--- src/rtl/arb_rr16.sv ---
// arb_rr16: sixteen-requester round-robin arbiter driving a one-hot grant and
// the 4-bit select of a shared 16:1 datapath mux. A grant lasts until done,
// until the owner drops its request, or until HOLD_MAX cycles have elapsed.
//
// Handshake: req[i] is a level request; once granted, requester i owns the
// datapath while active=1 and gnt[i]=1. A single-cycle done (or dropping
// req[i]) ends ownership at the next edge. There is no back-pressure. Every
// release is followed by at least one idle cycle so sel can settle.
module arb_rr16 #(
  parameter int unsigned HOLD_MAX = 16
) (
  input  logic        clk,
  input  logic        rst_n,
  input  logic [15:0] req,
  input  logic        done,
  output logic [15:0] gnt,
  output logic [3:0]  sel,
  output logic        active,
  output logic        timeout,
  output logic        dbg_state
);

  typedef enum logic {
    ST_IDLE  = 1'b0,
    ST_GRANT = 1'b1
  } state_e;

  localparam logic [7:0] HOLD_LIM = 8'(HOLD_MAX);

  state_e      state_q, state_d;
  logic [3:0]  ptr_q, ptr_d;
  logic [7:0]  hold_cnt_q, hold_cnt_d;
  logic [15:0] gnt_q, gnt_d;
  logic [3:0]  sel_q, sel_d;
  logic        active_q, active_d;
  logic        timeout_q, timeout_d;

  logic [3:0]  win_idx;
  logic        win_found;
  logic        rel_done, rel_drop, rel_limit, release_now;

  // Circular priority scan starting at ptr: first set request wins.
  always_comb begin
    logic [3:0] idx;
    win_idx   = ptr_q;
    win_found = 1'b0;
    idx       = ptr_q;
    for (int i = 0; i < 16; i++) begin
      idx = ptr_q + 4'(i);
      if (!win_found && req[idx]) begin
        win_found = 1'b1;
        win_idx   = idx;
      end
    end
  end

  // Release conditions seen while a grant is held.
  always_comb begin
    rel_done    = done;
    rel_drop    = !req[sel_q];
    rel_limit   = (hold_cnt_q == HOLD_LIM);
    release_now = rel_done || rel_drop || rel_limit;
  end

  // Next-state and registered-output logic for the IDLE/GRANT machine.
  always_comb begin
    state_d    = state_q;
    ptr_d      = ptr_q;
    hold_cnt_d = hold_cnt_q;
    gnt_d      = gnt_q;
    sel_d      = sel_q;
    active_d   = active_q;
    timeout_d  = 1'b0;
    unique case (state_q)
      ST_IDLE: begin
        if (win_found) begin
          state_d    = ST_GRANT;
          sel_d      = win_idx;
          gnt_d      = 16'(1) << win_idx;
          active_d   = 1'b1;
          hold_cnt_d = 8'd1;
        end
      end
      ST_GRANT: begin
        if (release_now) begin
          state_d   = ST_IDLE;
          gnt_d     = '0;
          active_d  = 1'b0;
          ptr_d     = sel_q + 4'd1;
          // Only a pure hold-limit release is reported as a timeout.
          timeout_d = rel_limit && !rel_done && !rel_drop;
        end else begin
          hold_cnt_d = hold_cnt_q + 8'd1;
        end
      end
      default: begin
        state_d = ST_IDLE;
      end
    endcase
  end

  // State and output registers with synchronous active-low reset.
  always_ff @(posedge clk) begin
    if (!rst_n) begin
      state_q    <= ST_IDLE;
      ptr_q      <= '0;
      hold_cnt_q <= '0;
      gnt_q      <= '0;
      sel_q      <= '0;
      active_q   <= 1'b0;
      timeout_q  <= 1'b0;
    end else begin
      state_q    <= state_d;
      ptr_q      <= ptr_d;
      hold_cnt_q <= hold_cnt_d;
      gnt_q      <= gnt_d;
      sel_q      <= sel_d;
      active_q   <= active_d;
      timeout_q  <= timeout_d;
    end
  end

  assign gnt       = gnt_q;
  assign sel       = sel_q;
  assign active    = active_q;
  assign timeout   = timeout_q;
  assign dbg_state = state_q;

endmodule

--- config.mk ---
export PLATFORM = asap7
export DESIGN_NAME = arb_rr16
export DESIGN_NICKNAME = d
export VERILOG_FILES = /design/src/rtl/arb_rr16.sv
export SDC_FILE = /design/constraint.sdc
export NUM_CORES = 1
export LEC_CHECK = 0
export BUFFER_PORTS_ARGS = -buffer_cell BUFx2_ASAP7_75t_R
export CAP_MARGIN = 20
export CORE_MARGIN = 2
export CORE_UTILIZATION = 62
export CORNER = BC
export CTS_BUF_LIST = BUFx4_ASAP7_75t_R BUFx8_ASAP7_75t_R
export DETAILED_ROUTE_END_ITERATION = 10
export PLACE_DENSITY_LB_ADDON = 0.2
export SYNTH_ARGS = -nofsm -noshare
export SYNTH_HDL_FRONTEND = slang
export SYNTH_SLANG_ARGS = --single-unit
--- constraint.sdc ---
# times in ps, capacitances in fF
create_clock -name clk -period 545 [get_ports clk]
set_clock_uncertainty 10 [all_clocks]
set_input_delay 109 -clock clk [delete_from_list [all_inputs] [get_ports clk]]
set_output_delay 109 -clock clk [all_outputs]
set_load 3 [all_outputs]
* Word level (Yosys, flattened, before mapping)
Cells that the tools add are included.
** Cells by class
- Equal/unequal tests :: 4
- Multiplexer cells :: 77
- Bitwise operators :: 1
- Reductions and logical operators :: 41
- Order comparisons :: 17
- Shifts and indexed selects :: 1
- Add/subtract/negate cells :: 17
** Operators by type and width (count)
- 4-bit by 5-bit < comparator with 1-bit output (second input constant) :: 17
- 1-bit binary-select mux with 4-bit select :: 17
- 4-bit two-way mux :: 15
- 1-bit two-way mux :: 37
- 4-bit adder (second input constant) :: 8
- 16-bit two-way mux :: 2
- 16-bit one-hot mux with 2 select lines :: 1
- 1-bit logical AND :: 17
- 1-bit zero test :: 17
- 4-bit by 3-bit adder with 4-bit output (second input constant) :: 4
- 8-bit two-way mux :: 2
- 8-bit one-hot mux with 2 select lines :: 1
- 1-bit by 4-bit << shifter with 16-bit output (first input constant) :: 1
- 4-bit by 1-bit adder with 4-bit output (second input constant) :: 2
- 4-bit by 2-bit adder with 4-bit output (second input constant) :: 2
- 8-bit by 1-bit adder with 8-bit output (second input constant) :: 1
- 8-bit by 5-bit equality test with 1-bit output (second input constant) :: 1
- 2-bit AND reduction :: 4
- 2-bit != test (second input constant) :: 2
- 1-bit one-hot mux with 2 select lines :: 2
- 3-bit AND reduction :: 1
- 1-bit logical OR :: 2
- 2-bit by 1-bit != test with 1-bit output (second input constant) :: 1
- 1-bit inverter :: 1
** Word-level totals
- Flip-flop bits (word level) :: 35
- Output and inout port bits :: 23

* Longest topological paths before layout
Gate-level depths: netlist of run 1.
- Depth after elaboration :: 51
- Depth in mapped cells :: 15
- Mapped depth without buffers :: 12

* Least setup slack after synthesis of run 1
OpenSTA, ideal clock, no wires.
- Kind :: input-to-reg
- From :: input req[14]
- To :: register hold_cnt_q[7]
- Data required time :: 520.0 ps
- Path slack :: 124.7 ps
- Path buffers :: 1
- Arrival time :: 395.3 ps
- Stages :: 13
- Cell sequence :: NAND2x1 > OA211x2 > BUFx2 > NOR2x1 > AOI221x1 > AND3x4 > AND5x2 > AND3x1 > AO31x2 > OR5x1 > OR4x1 > XOR2x2 > AND2x2
** Between the ends
- Longest elaborated chain between the ends :: 50
- Elaborated cells between the ends (all ways) :: 86
- Those cells by class :: 2 x eq/ne; 50 x mux; 34 x reduce/logical
** RTL lines
- from (decl) :: RTL line 14 : input logic [15:0] req,
- 1-bit binary-select mux with 4-bit select :: RTL line 50 : if (!win_found && req[idx]) begin
- 1-bit two-way mux (not written as such) :: RTL line 50
- 1-bit two-way mux :: RTL line 50
- 1-bit zero test :: RTL line 50
- 1-bit logical AND :: RTL line 50
- 1-bit two-way mux :: RTL line 50
- 1-bit zero test :: RTL line 50
- 1-bit logical AND :: RTL line 50
- (+34 left out)
- 1-bit zero test :: RTL line 50
- 1-bit logical AND :: RTL line 50
- 1-bit two-way mux :: RTL line 50
- 1-bit zero test :: RTL line 50
- 1-bit logical AND :: RTL line 50
- 1-bit two-way mux :: RTL line 50
- 2-bit != test (no line)
- 2-bit AND reduction (no line) *
- to (signal assigned) :: RTL line 115 : hold_cnt_q <= hold_cnt_d;
- to (decl) :: RTL line 32 : logic [7:0] hold_cnt_q, hold_cnt_d;
Every way passes the cells marked *; elsewhere a longest branch is shown, timed or not. The select of a mux whose other input is x is not followed.
A chain may end at the register's enable or synchronous reset.

* Final worst setup path of run 1
- From :: register ptr_q[1]
- To :: register gnt_q[14], in the netlist gnt[14]
** Between the ends
- Longest elaborated chain between the ends :: 51
- Elaborated cells between the ends (all ways) :: 113
- Those cells by class :: 15 x add/sub; 1 x eq/ne; 1 x shift; 65 x mux; 31 x reduce/logical
** RTL lines
- from (decl) :: RTL line 31 : logic [3:0] ptr_q, ptr_d;
- from (signal assigned) :: RTL line 114 : ptr_q <= ptr_d;
- parallel branches: the longest is 51 deep, another holds 4-bit by 1-bit adder with 4-bit output
- to (signal assigned) :: RTL line 116 : gnt_q <= gnt_d;
- to (decl) :: RTL line 33 : logic [15:0] gnt_q, gnt_d;
Parallel ways; which one is timed is not known. The select of a mux whose other input is x is not followed.

==> results_dict.tcl, run 1 <==
set metrics [dict create \
    status "completed" \
    ctsHoldBuffers 0 \
    synth_xor_area_share_pct 5.847 \
    path_class "flop to flop" \
    synth_ff_type "DFFHQNx1" \
    final_hold_viol_count 0 \
    grt_max_degree 39 \
    core_um2 97.10 \
    cts_root_buf "BUFx4" \
    arrival_ps 511 \
    start_util_pct 64.97 \
    utilization_pct 69.02 \
    grt_pass1_wl_um 2337 \
    ys_async_sr_fraction_pct 0 \
    port_buffers 41 \
    yosysTopAreaCellShare_pct 16.18 \
    syn_nets 562 \
    avgSynthCellArea_um2 0.1162 \
    layout_min_cycle_time_ps 488.5 \
    grt_pass1_vias 4693 \
    ys_types 44 \
    firstDrtPassIters 4 \
    tightest_slew_ps 108.4 \
    routed_wl_um 1502 \
    yosysSeqAreaShare_pct 16.18 \
    clk_path_buf_depth 2 \
    drtIter0Drc 256 \
    slew_viol_final 0 \
    drc 0 \
    synth_compound_area_share_pct 37.42 \
    layout_common_cells "NAND2x1, INVx1, OA211x2" \
    n_fill_cell 525 \
    io_pins 42 \
    critPathRequiredTime_ps 568 \
    critPathLaunchType "flop" \
    cts_tree "done" \
    synthTopCellsByArea "DFFHQNx1, OA211x2, NAND2x1" \
    post-cts-setup-buffers 0 \
    yosys_register_bits 35 \
    post-route-period-util_pct 89.63 \
    synth_comb_area_leader "compound AO/OA/AOI/OAI gates" \
    final_antenna_net_count 0 \
    synth-warning-count 1 \
    synthAdderAreaFrac_pct 0 \
    gp_congestion 0.6575 \
    syn-cell-area_um2 63.09 \
    clk_latency_ps 41 \
    critPathMaxFanout 38 \
    num_antenna_cells 0 \
    routedWlPerCell_um 2.351 \
    max_freq_ghz 2.047 \
    fin_nets 585 \
    p_leak_nw 43.41 \
    die_area_um2 198.4 \
    ctsResizeCount 0 \
    drv_cap 0 \
    cts_made_buffers 5 \
    die_w_um 14.09 \
    via_count 5451 \
    dpl.hpwl_um 1235 \
    viasPerCell 8.531 \
    irDropWorstVdd_uv 5523 \
    grt_setup_unrepaired "false" \
    endpoint_kind "flop" \
    max_slew_margin_pct 66.14 \
    final_common_cell "NAND2x1" \
    die_y_um 14.09 \
    ctsHtreeMaxLevel 2 \
    areaGrowthSynthToFinish_pct 6.239 \
    grt_usage_pct 8.942 \
    clock-sinks 35 \
    path_clk_slew_ps 15 \
    setup_tns_ps 0 \
    hp-class "flop to flop" \
    rows 36 \
    synth_area_leader_cell "DFFHQNx1" \
    p_per_area_nw_per_um2 18520 \
    gr-total-overflow 0 \
    synthCells 543 \
    setup_viol 0 \
    yosys.area_share.simple_pct 33.30 \
    drive_gt1_share_pct 40.04 \
]
## state kept, by name, indices dropped and copies added (netlist names)
name	cells
timeout	1
hold_cnt_q	8
ptr_q	4
dbg_state	1
sel	4
active	1
gnt	16
## worst max-delay path, cell delays in order, from the launching register on
cell,delay [ps]
DFFHQNx1,76
BUFx6f,35
AND2x2,27
AO211x2,22
AO33x2,34
AOI221x1,26
AND3x4,28
AND5x2,40
AND3x1,32
AO21x1,47
AND3x1,54
AO32x1,31
## power breakdown
part | leakage, nW | switching (mW) | internal [mW]
sequential | 5.72 | 0.0276 | 0.132
combinational | 37.1 | 0.571 | 0.447
clock | 0.565 | 0.0325 | 0.0312
## routing by layer
layer  vias up  wire [um]  GRT usage, %
M1        2055          -             -
M2        2924        534         20.40
M3         423        743         18.56
M4          49        191         2.403
M5           0         32         1.681
M6           0          0             0
M7           -          0             0
## stage by stage
| step | hold WS [ps] | setup slack [ps] | cells | power [mW] | area, um^2 |
|---|---|---|---|---|---|
| 3_3_place_gp | 31.20 | 71.67 | 631 | 1.156 | 66.25 |
| 6_report | 32.08 | 56.54 | 639 | 1.241 | 67.02 |
| 3_5_place_dp | 31.45 | 65.85 | 631 | 1.165 | 66.25 |
| 4_1_cts | 32.46 | 71.34 | 639 | 1.227 | 67.02 |
| 5_1_grt | 33.43 | 53.16 | 639 | 1.278 | 67.02 |
| 2_1_floorplan | 29.15 | 124.7 | 543 | 1.060 | 63.09 |
## layout make-up
class,count,area (um^2),area share [%]
clock buffers,7,0.7144,1.066
clock inverters,1,0.05832,0.08701
inverters,49,2.158,3.219
multi-input cells,429,48.30,72.07
flip-flops and latches,35,10.21,15.23
well taps,72,2.100,3.132
repair buffers,46,3.485,5.199
## kinds of logic (layout without fill, tap and decap cells)
family          Yosys count  in the layout
simple gates            221            221
flops                    35             35
buf+inv                  79            103
xor+xnor                 23             23
compound gates          185            185
## cell usage after synthesis (5+ instances only)
master    count
AOI21x1      10
OR2x2        17
OA211x2      44
NOR2x1       19
XNOR2x2      19
AND2x2       32
AOI211x1     10
OAI21x1       8
AO32x1       19
INVx1        48
OR5x1         6
BUFx2        24
NAND3x1       5
DFFHQNx1     35
AND3x1       29
AO211x2      11
OA21x2       29
AND4x1       10
OR3x1        30
NOR3x1        7
AO21x1       29
NAND2x1      56
## final timing paths
path,startpoint,slack (ps),depth (start not counted),end
worst max-delay path,ptr_q[1]$_SDFFE_PN0P_,57,11,gnt[14]$_SDFFE_PN0P_
worst min-delay path,active$_SDFFE_PN0P_,32,1,active$_SDFFE_PN0P_
worst max register to register,ptr_q[1]$_SDFFE_PN0P_,57,11,gnt[14]$_SDFFE_PN0P_
worst min register to register,active$_SDFFE_PN0P_,32,1,active$_SDFFE_PN0P_
Power figures use the tool's default switching activity.
==> run 2, diff against run 1 <==
--- a/config.mk
+++ b/config.mk
@@ -5,6 +5,7 @@
 export SDC_FILE = /design/constraint.sdc
 export NUM_CORES = 1
 export LEC_CHECK = 0
+export ABC_AREA = 1
 export BUFFER_PORTS_ARGS = -buffer_cell BUFx2_ASAP7_75t_R
 export CAP_MARGIN = 20
 export CORE_MARGIN = 2
==> results_dict.tcl, run 2 <==
set metrics [dict create \
    synth_most_common_cell "INVx1" \
    final_hold_viol_count 0 \
    routedWlPerCell_um 1.804 \
    p_int_mw 0.4535 \
    swShare_pct 56.62 \
    rr_endpoint "gnt[9]$_SDFFE_PN0P_" \
    path_class "flop to flop" \
    p_per_area_nw_per_um2 14710 \
    synth-warning-count 1 \
    rr_worst_depth 20 \
    post-route-period-util_pct 92.71 \
    die_y_um 14.33 \
    critPathLaunchType "flop" \
    firstDrtPassIters 3 \
    tightest_slew_ps 180.5 \
    num_antenna_cells 0 \
    cts_tree "done" \
    gp_congestion 0.6100 \
    setup_viol 0 \
    ys_types 36 \
    die_area_um2 205.4 \
    clock-sinks 35 \
    max_freq_ghz 1.979 \
    use_m3_pct 16.61 \
    clk_path_buf_depth 2 \
    ctsResizeCount 0 \
    syn-cell-area_um2 66.18 \
    setup_tns_ps 0 \
    port_buffers 41 \
    crit_start "ptr_q[1]$_SDFFE_PN0P_" \
    m4_usage_pct 1.998 \
    dp.cells 718 \
    slew_viol_final 0 \
    synthTopCellsByArea "DFFHQNx1, NOR2x1, AOI21x1" \
    ctsHoldBuffers 0 \
    max_slew_margin_pct 43.58 \
    final_antenna_net_count 0 \
    drc 0 \
    arrival_ps 524 \
    drive_gt1_share_pct 23.47 \
    min_to "hold_cnt_q[4]$_SDFFE_PN0P_" \
    reg2reg_slack_ps 40 \
    syn_nets 630 \
    p_leak_nw 44.14 \
    utilization_pct 69.35 \
    start_util_pct 64.57 \
    gr-total-overflow 0 \
    p_switching_mw 0.5919 \
    crit_path_frequent_cell "NAND3x2" \
    largest_register_ffs 16 \
    top_usage_layer "M2" \
    grt_pass1_vias 4749 \
    cts_root_buf "BUFx4" \
    path_clk_slew_ps 17 \
    crit_chain "INVx1 -> AOI21x1 -> OAI21x1 -> AOI21x1 -> NOR2x1 -> NAND3x2 -> NOR3x2 -> NAND3x2 -> NOR3x2 -> NAND3x2 -> NOR3x2 -> NAND3x2 -> NOR2x2 -> OAI21x1 -> INVx4 -> NOR2x2 -> OAI21x1 -> NOR2x1 -> NAND2x1 -> AOI21x1" \
    status "completed" \
    synthCells 611 \
    grt_setup_unrepaired "false" \
    avgSynthCellArea_um2 0.1083 \
    ctsHtreeMaxLevel 2 \
    worst-path-buf-inv 2 \
    layout_common_cells "INVx1, NOR2x1, NAND2x1" \
    drv_cap 0 \
    yosysSeqAreaShare_pct 15.42 \
    power_frac_seq_pct 13.7 \
    critPathMaxStageDelay_ps 73 \
    grt_max_degree 28 \
    synthTopCellsByCount "INVx1, NOR2x1, NAND2x1" \
    rows 37 \
    endpoint_kind "flop" \
    drtIter0Drc 66 \
    core_um2 102.5 \
    critPathRequiredTime_ps 563 \
    crit_family "simple AND/OR/NAND/NOR gates" \
    p_clk_share_pct 6.0 \
    hold_depth 1 \
    r2r-start "ptr_q[1]$_SDFFE_PN0P_" \
    synth_area_leader_cell "DFFHQNx1" \
    hp-class "flop to flop" \
    die_w_um 14.33 \
    final_common_cell "INVx1" \
    post-cts-setup-buffers 0 \
    areaGrowthSynthToFinish_pct 7.402 \
    routed_wl_um 1310 \
    slowest_stage "DFFHQNx1" \
    fin_nets 670 \
    yosysTopAreaCellShare_pct 15.42 \
    cts_made_buffers 5 \
    ys_async_sr_fraction_pct 0 \
    layout_min_cycle_time_ps 505.3 \
    irDropWorstVdd_uv 5122 \
    layout.cells.non_filler 726 \
    synth_ff_type "DFFHQNx1" \
    yosys_register_bits 35 \
    io_pins 42 \
    critPathMaxFanout 17 \
    via_count 4941 \
    dpl.hpwl_um 1150 \
    viasPerCell 6.806 \
    combPwrFrac_pct 80.4 \
    grt_pass1_wl_um 2215 \
    min-delay-start "hold_cnt_q[4]$_SDFFE_PN0P_" \
    grt_usage_pct 7.842 \
    finalHoldWorstSlack_ps 26.51 \
    use_m2_pct 18.18 \
    clk_latency_ps 41 \
]
run 2: worst max path at each step:
stage	endpoint	depth (start not counted)	slack, ps
after floorplan	gnt[9]$_SDFFE_PN0P_	21	98
after global placement	gnt[8]$_SDFFE_PN0P_	21	52
after detailed placement	gnt[9]$_SDFFE_PN0P_	22	47
after CTS	gnt[9]$_SDFFE_PN0P_	20	42
after global routing	gnt[9]$_SDFFE_PN0P_	20	16
final	gnt[9]$_SDFFE_PN0P_	20	40
run 2: per-stage QoR:
step                area (um^2)  worst slack [ps]  total power [mW]
finish                    71.08             39.71             1.045
floorplan                 66.18             98.18            0.9065
global placement          70.32             51.80            0.9776
detailed placement        70.32             46.88            0.9877
global route              71.08             15.99             1.090
CTS                       71.08             41.55             1.047
run 2: power groups by stage:
stage / combinational [mW] / sequential, mW / clock (mW)
after detailed placement: 0.841 / 0.147 / 0
after global placement: 0.831 / 0.146 / 0
final: 0.840 / 0.143 / 0.0622
after CTS: 0.841 / 0.143 / 0.0626
after floorplan: 0.771 / 0.135 / 0
after global routing: 0.879 / 0.144 / 0.0664
run 2: cells by family after synthesis:
| group | after synthesis | synth area share [%] |
|---|---|---|
| xor+xnor | 13 | 3.195 |
| buf+inv | 114 | 9.341 |
| compound gates | 198 | 33.05 |
| flops | 35 | 15.42 |
| simple gates | 251 | 39.00 |
run 2: layer usage:
layer  vias to the layer above  part of all wire, %  wire length, um
M1                        2061                    -                -
M2                        2629                   40              523
M3                         227                   51              664
M4                          24                  8.4              110
M5                           0                 0.92               12
M6                           0                    0                0
M7                           -                    0                0
run 2: layout make-up:
type                       instances  area [um^2]
inverter                          98        4.476
multi-input combinational        462        49.79
tap                               74        2.158
clock inverter                     2       0.1458
timing repair buffer              49        3.689
sequential                        35        10.21
clock buffer                       6       0.6124
fill                             597        31.42
